File: src/rtl/cbi980_pkg.sv
// cbi980_pkg
//   Shared definitions for the CBI980 audio block and its core glue logic:
//   register map, FIFO geometry, status/control bit positions, and the
//   CPU-word to codec-sample formatter used by both transmit channels.
package cbi980_pkg;

   // Register byte addresses, in map order CVR..DIN0R
   localparam logic [7:0] CVR    = 8'h00;
   localparam logic [7:0] CR     = 8'h04;
   localparam logic [7:0] SR     = 8'h08;
   localparam logic [7:0] IER    = 8'h0C;
   localparam logic [7:0] LCFR   = 8'h10;
   localparam logic [7:0] DOUT1R = 8'h14;
   localparam logic [7:0] DOUT0R = 8'h18;
   localparam logic [7:0] DIN1R  = 8'h1C;
   localparam logic [7:0] DIN0R  = 8'h20;

   // FIFO and sample geometry
   localparam int FIFO_DEPTH_LOG2 = 4;
   localparam int DATA_W          = 32;
   localparam int SAMPLE_W        = 24;
   localparam int OCTET_MAX       = 3;

   // CR bit positions
   localparam int CR_TXEN    = 0;
   localparam int CR_RXEN    = 1;
   localparam int CR_IRQ_RST = 2;

   // SR bit positions (two bits per flag: [ch1, ch0])
   localparam int SR_TXE_LO    = 0;
   localparam int SR_TXNF_LO   = 2;
   localparam int SR_TX_UNF_LO = 4;

   // Converts one CPU word into an MSB-aligned codec sample.
   // The significant bytes are first gathered into the low bits of s; a
   // full 24-bit reversal then both bit-reverses them and moves them to
   // the top, so the lsb_first path needs no separate shift.
   function automatic logic [SAMPLE_W-1:0] fmt_sample(
      input logic [DATA_W-1:0] w,
      input logic [2:0]        octet_cnt,
      input logic              rjust,
      input logic              lsb_first
   );
      logic [2:0]          n;
      logic [SAMPLE_W-1:0] s;
      logic [SAMPLE_W-1:0] r;
      n = octet_cnt;
      if (octet_cnt == 3'd0 || octet_cnt > 3'(OCTET_MAX)) begin
         n = 3'(OCTET_MAX);
      end
      case (n)
         3'd1:    s = rjust ? {16'h0, w[7:0]}  : {16'h0, w[31:24]};
         3'd2:    s = rjust ? {8'h0,  w[15:0]} : {8'h0,  w[31:16]};
         default: s = rjust ? w[23:0]          : w[31:8];
      endcase
      r = '0;
      if (lsb_first) begin
         for (int i = 0; i < SAMPLE_W; i++) begin
            r[i] = s[SAMPLE_W-1-i];
         end
      end else begin
         case (n)
            3'd1:    r = s << 16;
            3'd2:    r = s << 8;
            default: r = s;
         endcase
      end
      return r;
   endfunction

endpackage

File: src/rtl/i2s_chan_fifo.sv
// i2s_chan_fifo
//   One transmit channel: sample memory, head/tail pointers with wrap bit,
//   status flags, sticky underrun and write-drop pulse.
// Ports:
//   clk, rst            clock, asynchronous active-high reset
//   txen                transmit enable; gates pops, underruns and dout
//   octet_cnt/rjust/lsb_first  live formatting controls
//   wr_en, wr_data      CPU push
//   unf_clr             clears the sticky underrun flag
//   ack                 codec consumed the presented sample
//   dout                formatted sample at the tail (0 when idle/empty)
//   empty, not_full     occupancy flags
//   unf                 sticky underrun
//   drop                one-cycle pulse after a discarded write
//   level               occupancy 0..DEPTH
module i2s_chan_fifo
   import cbi980_pkg::*;
#(
   parameter int DEPTH_LOG2 = FIFO_DEPTH_LOG2
) (
   input  logic                  clk,
   input  logic                  rst,
   input  logic                  txen,
   input  logic [2:0]            octet_cnt,
   input  logic                  rjust,
   input  logic                  lsb_first,
   input  logic                  wr_en,
   input  logic [DATA_W-1:0]     wr_data,
   input  logic                  unf_clr,
   input  logic                  ack,
   output logic [SAMPLE_W-1:0]   dout,
   output logic                  empty,
   output logic                  not_full,
   output logic                  unf,
   output logic                  drop,
   output logic [DEPTH_LOG2:0]   level
);

   localparam int DEPTH = 1 << DEPTH_LOG2;

   logic [DEPTH_LOG2:0] head_q, head_d;
   logic [DEPTH_LOG2:0] tail_q, tail_d;
   logic                unf_q, unf_d;
   logic                drop_q, drop_d;

   logic [DATA_W-1:0]   mem [DEPTH];
   logic [DATA_W-1:0]   rd_word;

   logic full;
   logic pop;
   logic push;
   logic underrun;

   assign empty    = (head_q == tail_q);
   assign full     = (head_q[DEPTH_LOG2-1:0] == tail_q[DEPTH_LOG2-1:0]) &&
                     (head_q[DEPTH_LOG2] != tail_q[DEPTH_LOG2]);
   assign not_full = !full;
   assign level    = head_q - tail_q;

   // An ack on an empty FIFO never bypasses a same-cycle write.
   assign pop      = ack && txen && !empty;
   assign underrun = ack && txen && empty;
   // A full FIFO still accepts a write when the same cycle frees a slot.
   assign push     = wr_en && (!full || pop);

   always_comb begin
      head_d = head_q;
      tail_d = tail_q;
      unf_d  = unf_q;
      drop_d = wr_en && full && !pop;
      if (push) begin
         head_d = head_q + (DEPTH_LOG2+1)'(1);
      end
      if (pop) begin
         tail_d = tail_q + (DEPTH_LOG2+1)'(1);
      end
      // A new underrun takes priority over the clear.
      if (underrun) begin
         unf_d = 1'b1;
      end else if (unf_clr) begin
         unf_d = 1'b0;
      end
   end

   always_ff @(posedge clk or posedge rst) begin
      if (rst) begin
         head_q <= '0;
         tail_q <= '0;
         unf_q  <= 1'b0;
         drop_q <= 1'b0;
      end else begin
         head_q <= head_d;
         tail_q <= tail_d;
         unf_q  <= unf_d;
         drop_q <= drop_d;
      end
   end

   // Sample storage carries no reset; occupancy is tracked by the pointers.
   always_ff @(posedge clk) begin
      if (push) begin
         mem[head_q[DEPTH_LOG2-1:0]] <= wr_data;
      end
   end

   // Read is asynchronous so the next word is presented the cycle after an ack.
   assign rd_word = mem[tail_q[DEPTH_LOG2-1:0]];
   assign dout    = (txen && !empty) ?
                    fmt_sample(rd_word, octet_cnt, rjust, lsb_first) : '0;
   assign unf     = unf_q;
   assign drop    = drop_q;

endmodule

File: src/rtl/i2s_tx_fifo.sv
// i2s_tx_fifo
//   Dual-channel transmit sample buffer between the CPU DOUTnR writes and
//   the codec serial interface.
// Ports:
//   clk, rst                    clock, asynchronous active-high reset
//   txen                        transmit enable
//   octet_cnt, rjust, lsb_first sample formatting controls
//   wr0_en/wr0_data, wr1_en/wr1_data   per-channel pushes
//   unf_clr                     clears both sticky underrun flags
//   aud_din_ack[1:0]            codec consumed channel sample
//   aud_din0, aud_din1          formatted samples to codec
//   txe, txnf, tx_unf, wr_drop  per-channel status [ch1, ch0]
//   level0, level1              per-channel occupancy
module i2s_tx_fifo
   import cbi980_pkg::*;
#(
   parameter int DEPTH_LOG2 = FIFO_DEPTH_LOG2
) (
   input  logic                  clk,
   input  logic                  rst,
   input  logic                  txen,
   input  logic [2:0]            octet_cnt,
   input  logic                  rjust,
   input  logic                  lsb_first,
   input  logic                  wr0_en,
   input  logic [DATA_W-1:0]     wr0_data,
   input  logic                  wr1_en,
   input  logic [DATA_W-1:0]     wr1_data,
   input  logic                  unf_clr,
   input  logic [1:0]            aud_din_ack,
   output logic [SAMPLE_W-1:0]   aud_din0,
   output logic [SAMPLE_W-1:0]   aud_din1,
   output logic [1:0]            txe,
   output logic [1:0]            txnf,
   output logic [1:0]            tx_unf,
   output logic [1:0]            wr_drop,
   output logic [DEPTH_LOG2:0]   level0,
   output logic [DEPTH_LOG2:0]   level1
);

   logic                wr_en_a   [2];
   logic [DATA_W-1:0]   wr_data_a [2];
   logic [SAMPLE_W-1:0] dout_a    [2];
   logic [DEPTH_LOG2:0] level_a   [2];

   assign wr_en_a[0]   = wr0_en;
   assign wr_en_a[1]   = wr1_en;
   assign wr_data_a[0] = wr0_data;
   assign wr_data_a[1] = wr1_data;

   genvar gi;
   generate
      for (gi = 0; gi < 2; gi++) begin : g_chan
         i2s_chan_fifo #(
            .DEPTH_LOG2 (DEPTH_LOG2)
         ) u_chan (
            .clk       (clk),
            .rst       (rst),
            .txen      (txen),
            .octet_cnt (octet_cnt),
            .rjust     (rjust),
            .lsb_first (lsb_first),
            .wr_en     (wr_en_a[gi]),
            .wr_data   (wr_data_a[gi]),
            .unf_clr   (unf_clr),
            .ack       (aud_din_ack[gi]),
            .dout      (dout_a[gi]),
            .empty     (txe[gi]),
            .not_full  (txnf[gi]),
            .unf       (tx_unf[gi]),
            .drop      (wr_drop[gi]),
            .level     (level_a[gi])
         );
      end
   endgenerate

   assign aud_din0 = dout_a[0];
   assign aud_din1 = dout_a[1];
   assign level0   = level_a[0];
   assign level1   = level_a[1];

endmodule

File: config.mk
export PLATFORM = ihp-sg13g2
export DESIGN_NAME = i2s_tx_fifo
export DESIGN_NICKNAME = d
export VERILOG_FILES = /design/src/rtl/cbi980_pkg.sv /design/src/rtl/i2s_chan_fifo.sv /design/src/rtl/i2s_tx_fifo.sv
export SDC_FILE = /design/constraint.sdc
export NUM_CORES = 1
export LEC_CHECK = 0
export BUFFER_PORTS_ARGS = -buffer_cell sg13g2_buf_2
export CORE_MARGIN = 20
export CORE_UTILIZATION = 54
export CTS_CLUSTER_SIZE = 5
export DETAILED_ROUTE_END_ITERATION = 8
export PLACE_DENSITY = 0.75
export SLEW_MARGIN = 10
export SYNTH_ARGS = -nofsm -noshare
export SYNTH_HDL_FRONTEND = slang
export SYNTH_SLANG_ARGS = --single-unit
File: constraint.sdc
create_clock -name clk -period 1.8 [get_ports clk]
set_clock_uncertainty 0.05 [all_clocks]
set_input_delay 0.18 -clock clk [delete_from_list [all_inputs] [get_ports clk]]
set_output_delay 0.18 -clock clk [all_outputs]
set_load 0.02 [all_outputs]
==> results of run 1 <==
registers in the layout, summed over array words and instances, names as in the netlist:
name / flops
g_chan.u_chan.mem: 1024
g_chan.u_chan.head_q: 10
g_chan.u_chan.tail_q: 10
g_chan.u_chan.drop: 2
g_chan.u_chan.unf: 2
cells by family (layout without fill, tap and decap cells):
| kind of cell | count (synthesis) | after routing | share of synthesized area [%] |
|---|---|---|---|
| buf+inv | 506 | 1582 | 7.190 |
| flops | 1048 | 1048 | 53.91 |
| mux | 1274 | 1274 | 27.77 |
| xor+xnor | 38 | 38 | 0.5791 |
| simple gates | 645 | 645 | 5.999 |
| compound gates | 431 | 431 | 4.549 |
| other cells | 1 | 1024 | 0.007620 |
layout make-up:
type / instances / area (um^2) / share of cell area [%]
clock buffer: 273 / 12380 / 9.518
clock inverter: 1 / 7.258 / 0.005578
inverter: 30 / 174.2 / 0.1339
multi-input combinational: 2388 / 38500 / 29.59
sequential: 1048 / 51350 / 39.47
tie: 1024 / 7432 / 5.712
timing repair buffer: 1278 / 20250 / 15.56
cells in the mapped netlist, types with 12 or more instances:
cell / instances
mux4_1: 167
inv_1: 29
nor2_1: 81
and2_1: 36
buf_1: 215
nand3_1: 59
or2_1: 17
o21ai_1: 176
nor2b_1: 27
xnor2_1: 30
buf_16: 31
buf_4: 78
a21o_1: 24
nand2b_1: 164
a22oi_1: 51
dfrbpq_1: 1048
nand2_1: 111
buf_8: 83
mux2_1: 1107
nor4_1: 27
buf_2: 69
nor3_1: 70
a221oi_1: 45
a21oi_1: 135
nand4_1: 12
metrics by stage:
step / instance area, um^2 / hold WS, ns / setup TNS [ns] / instances
2_1_floorplan: 102700 / 0.2147 / 0 / 4966
3_3_place_gp: 110300 / 0.2290 / -79.59 / 5565
3_5_place_dp: 110300 / 0.2363 / -250.52 / 5569
4_1_cts: 127500 / 0.04574 / -152.62 / 5971
5_1_grt: 130100 / 0.06482 / -354.94 / 6042
6_report: 130100 / 0.1214 / -198.30 / 6042
worst max-delay path: stages, from the launching register on:
cell,delay (ns)
dfrbpq_2,0.18
buf_8,0.09
buf_16,0.08
buf_8,0.07
buf_16,0.07
buf_16,0.07
buf_2,0.09
nand2b_1,0.08
nand3_1,0.15
nand3_1,0.11
a21oi_2,0.10
o21ai_1,0.22
a21oi_2,0.14
nor4_2,0.20
nor3_2,0.09
buf_8,0.10
cells in the final DEF, fill, tap and decap left out, types with 26 or more instances in the layout:
cell type | Yosys | routed
nand2b_1 | 164 | 162
dlygate4sd3_1 | 0 | 72
buf_4 | 78 | 67
a21oi_1 | 135 | 33
a22oi_1 | 51 | 51
mux4_1 | 167 | 167
buf_2 | 69 | 254
nor2_1 | 81 | 59
buf_16 | 31 | 399
buf_8 | 83 | 280
inv_1 | 29 | 26
nand2_1 | 111 | 87
xnor2_1 | 30 | 30
nand3_1 | 59 | 59
tiehi | 1 | 1024
nor2_2 | 8 | 30
a21oi_2 | 0 | 102
nor3_2 | 2 | 51
mux2_1 | 1107 | 1101
nor4_2 | 0 | 26
a221oi_1 | 45 | 45
buf_1 | 215 | 479
o21ai_1 | 176 | 176
nand2_2 | 6 | 30
dfrbpq_1 | 1048 | 1041
routing by layer:
metal   vias up  track usage, %
Metal1    18347               -
Metal2    18048           32.19
Metal3     1508           19.73
Metal4       30          0.6971
Metal5        -               0
timing repair:
item / CTS / global route
pin swaps: 181 / 135
hold buffers: 72 / 0
setup endpoints to repair: 1083 / 1089
hold endpoints to repair: 309 / 0
resized for setup: 407 / 197
setup buffers: 70 / 77
worst max-delay path by stage:
stage               slack [ns]            to  depth (start not counted)
finish                   -0.71  aud_din1[20]                         15
global route             -0.84  aud_din1[20]                         15
CTS                      -0.66  aud_din1[21]                         14
detailed placement       -0.97  aud_din1[21]                         16
global placement         -0.26  aud_din1[20]                         13
floorplan                 0.09  aud_din1[19]                          9
power breakdown:
part	switching (mW)	total, mW	internal (mW)
Sequential	4.22	51.4	47.2
Combinational	17.5	42.0	24.4
Clock	8.85	30.8	22.0
Total	30.6	124	93.5
==> impl_metrics.toml, run 1 <==
[run_status]
status = "finished, violations left"
failed_checks = "max-fanout violations, negative setup slack"

[power_and_ir_drop]
leakage_nw = 4236
total_power_mw = 124.2
power.density_nw_per_um2 = 954.3
peakVddDrop_uv = 21890

[layout]
antenna_cells = 0
filler_cell_count = 6087
drive_above_1_share_pct = 21.42
syn_to_final_growth_pct = 36.60
nets = 6106
utilization_pct = 74.58

[drt]
dr.max_layer_used = "Metal5"
routed_wl_um = 220300
wl_metal3_um = 91540
avgRoutedWirePerCell_um = 36.46
wl_metal2_um = 115400
metal4_length_um = 13160
vias = 37933
drc = 0
drtPass1Iterations = 5
first_iter_violations = 2338
routed_via_density = 6.278
detail-route-antenna-nets = 0

[placed_design]
dp_slack_ns = -0.9723
port_buffers = 142
hpwl_um = 151300
place_congestion = 0.5021

[worst_hold_path]
holdPathStages = 3
whs_endpoint = "g_chan[1].u_chan.mem[8][21]$_DFFE_PP_"
hp-start = "wr1_data[21]"
min_path_type = "in -> reg"

[synthesis]
synth_warnings = 1
syn_area_per_cell_um2 = 24.16
synthTopCellsByArea = "dfrbpq_1 54%, mux2_1 21%, mux4_1 6.7%"
synth_flop_cell = "dfrbpq_1"
synth_cell_types = 38
ys_seq_area_share_pct = 53.91
yosys.area.top_type = "dfrbpq_1"
synth-seq-cells = 1048
syn_area_um2 = 95240
syn_inst = 3943
synth_top_area_share_pct = 53.91

[global_routing]
overflow = 0
grtUsageTotal_pct = 12.85
antenna_found_initial = 2
grt_pass1_wl_um = 313300
grt_max_degree = 17
grt_pass1_vias = 38982

[sta]
final-setup-viol-count = 1077
setup_slack_ns = -0.7086
slew_headroom_pct = 85.19
fin_crit_sh_pct = 139.4
rsz0062_at_grt = "true"
fin_crit_ns = 2.509
finalMaxSlewViolations = 0
finalHoldViolations = 0
drv_fanout = 1
fmax_mhz = 398.6
worst_slew_pin_slew_ns = 0.3713

[worst_setup_path]
cp-end-kind = "output port"
r2r_setup_slack_ns = -0.34
r2r-end = "g_chan[0].u_chan.mem[15][16]$_DFFE_PP_"
start_kind = "flop"
critPathKind = "reg -> out"
startpoint = "g_chan[1].u_chan.tail_q[0]$_DFFE_PP0P_"
required_ns = 1.57
r2r_start = "g_chan[0].u_chan.tail_q[0]$_DFFE_PP0P_"
path_max_fanout = 6
crit_arrival_ns = 2.28
rr_worst_depth = 13

[clock_tree]
cts-root-buf = "buf_16"
numCtsBuffers = 259
cts.path.max_buffers = 4
cts_sinks = 1048
cts_max_level = 5
clk_latency_ns = 0.43
cts_tree = "done"
clkTransAtPathRegs_ns = 0.02

[floorplan]
start_util_pct = 54.60
tap_cells = 0
fp.dieArea_um2 = 211600
pin_count = 143
fp.dieW_um = 460.0
rows = 110
die_h_um = 460.0
core_um2 = 174400

[flow_run]
cap_violations = 0
Power figures use the tool's default switching activity.
==> inputs of run 2 (changes only) <==
Settings changed: CORE_UTILIZATION 54 to 56, PLACE_DENSITY 0.75 to 0.78.
==> impl_metrics.toml, run 2 (same netlist as run 1, synthesis figures left out) <==
[layout]
fin_cells = 6041
fin_area_um2 = 129600
nets = 6104
drive_above_1_share_pct = 21.11
syn_to_final_growth_pct = 36.12
largest_reg_flops = 1024
final_common_cell = "mux2_1"
final_cell_mix = "1100 x mux2_1, 1041 x dfrbpq_1, 1024 x tiehi"
utilization_pct = 77.11

[drt]
drc = 0
avgRoutedWirePerCell_um = 40.18
wl_metal2_um = 124400
vias = 40148
metal4_length_um = 21540
routed_via_density = 6.646
drtPass1Iterations = 5
first_iter_violations = 3498
wl_metal3_um = 96380
detail-route-antenna-nets = 0
routed_wl_um = 242800

[sta]
timing.hold.ws_ns = 0.09610
rsz0062_at_grt = "true"
fmax_mhz = 382.1
worst_slew_pin_slew_ns = 0.4082
finalHoldViolations = 0
finalSetupTns_ns = -214.34
final-setup-viol-count = 1083
fin_crit_ns = 2.617
fin_crit_sh_pct = 145.4
finalMaxSlewViolations = 0
slew_headroom_pct = 83.72
drv_fanout = 1
setup_slack_ns = -0.8169

[global_routing]
grtUsageTotal_pct = 13.45
grt_max_degree = 17
grt_pass1_vias = 38828
antenna_found_initial = 4
grt_pass1_wl_um = 316600
overflow = 0

[placed_design]
port_buffers = 142
hpwl_um = 152600
place_congestion = 0.5161
placed_cell_area_um2 = 109600
post-place-cells = 5523
dp_slack_ns = -0.5689

[run_status]
failed_checks = "max-fanout violations, negative setup slack"
status = "finished, violations left"

[power_and_ir_drop]
leakage_nw = 3915
switching_share_pct = 25.71
p_switching_mw = 32.40
total_power_mw = 126.0
power.density_nw_per_um2 = 972.0
p_clk_share_pct = 24.6
p_comb_share_pct = 34.3
pwr-share-seq_pct = 41.1
peakVddDrop_uv = 33470
p_int_mw = 93.61

[worst_setup_path]
cp-end-kind = "output port"
worstPathCellList = "buf_8, buf_2, inv_2, buf_1, nand2_1, a221oi_1, a22oi_1, and2_2, a21oi_2, nor2_2, a221oi_1, buf_2, buf_8"
path_max_fanout = 8
slowest_stage = "a221oi_1"
cp_slowest_stage_delay_ns = 0.37
r2r_start = "g_chan[0].u_chan.tail_q[0]$_DFFE_PP0P_"
rr_worst_depth = 14
r2r-end = "g_chan[0].u_chan.mem[10][3]$_DFFE_PP_"
r2r_setup_slack_ns = -0.34
crit_arrival_ns = 2.39
critPathKind = "reg -> out"
start_kind = "flop"
required_ns = 1.57

[floorplan]
fp.dieW_um = 452.4
tap_cells = 0
die_h_um = 452.4
start_util_pct = 56.65
rows = 108
core_um2 = 168100
fp.dieArea_um2 = 204700
pin_count = 143

[clock_tree]
cts_sinks = 1048
clk_latency_ns = 0.42
cts-root-buf = "buf_16"
cts_tree = "done"
clkTransAtPathRegs_ns = 0.02
numCtsBuffers = 259
cts_max_level = 5
cts.path.max_buffers = 4

[worst_hold_path]
hp-start = "wr1_data[28]"
min_path_type = "in -> reg"
whs_endpoint = "g_chan[1].u_chan.mem[0][28]$_DFFE_PP_"
holdPathStages = 3

[flow_run]
cap_violations = 0
[run 2: timing repair]
item,in CTS,in global routing
pin swaps,164,157
hold endpoints to repair,240,0
hold buffers,70,0
resized for setup,355,255
setup buffers,74,123
setup endpoints to repair,978,1087
[run 2: critical path, delay by kind of cell (launching register included)]
family	cells	cell delay, ns
and+or+nand+nor	3	0.35
AOI/OAI and AO/OA	4	0.83
buffers and inverters	6	0.58
DFF	1	0.20
[run 2: layout make-up]
| type | instances | area [um^2] |
|---|---|---|
| clock buffers | 273 | 12380 |
| fillers | 5324 | 38490 |
| flip-flops and latches | 1048 | 51350 |
| diodes | 1 | 5.443 |
| clock inverters | 1 | 7.258 |
| repair buffers | 1276 | 19850 |
| inverters | 30 | 170.6 |
| multi-input cells | 2388 | 38450 |
| tie cells | 1024 | 7432 |
[run 2: worst max path at each step]
stage / startpoint / end / slack [ns] / cells past startpoint
6_report: g_chan[1].u_chan.tail_q[3]$_DFFE_PP0P_ / aud_din1[22] / -0.82 / 13
2_1_floorplan: g_chan[1].u_chan.tail_q[0]$_DFFE_PP0P_ / aud_din1[19] / 0.09 / 9
5_1_grt: g_chan[1].u_chan.tail_q[1]$_DFFE_PP0P_ / aud_din1[22] / -0.97 / 15
3_3_place_gp: g_chan[1].u_chan.tail_q[2]$_DFFE_PP0P_ / aud_din1[14] / -0.46 / 15
3_5_place_dp: g_chan[0].u_chan.tail_q[0]$_DFFE_PP0P_ / aud_din0[20] / -0.57 / 11
4_1_cts: g_chan[1].u_chan.tail_q[0]$_DFFE_PP0P_ / aud_din1[22] / -0.78 / 14
[run 2: routing by layer]
layer	GRT usage, %	up-vias	share of wire, %
Metal5	0	-	0.18
Metal4	1.050	48	8.9
Metal3	20.56	2384	40
Metal2	33.51	19357	51
Metal1	-	18359	-
[run 2: power groups by stage]
stage / logic (mW) / registers (mW) / clock network (mW)
2_1_floorplan: 24.2 / 49.6 / 0
3_3_place_gp: 34.4 / 51.1 / 0
3_5_place_dp: 35.0 / 51.4 / 0
4_1_cts: 38.9 / 51.3 / 30.7
5_1_grt: 45.1 / 52.5 / 31.9
6_report: 43.2 / 51.8 / 31.0
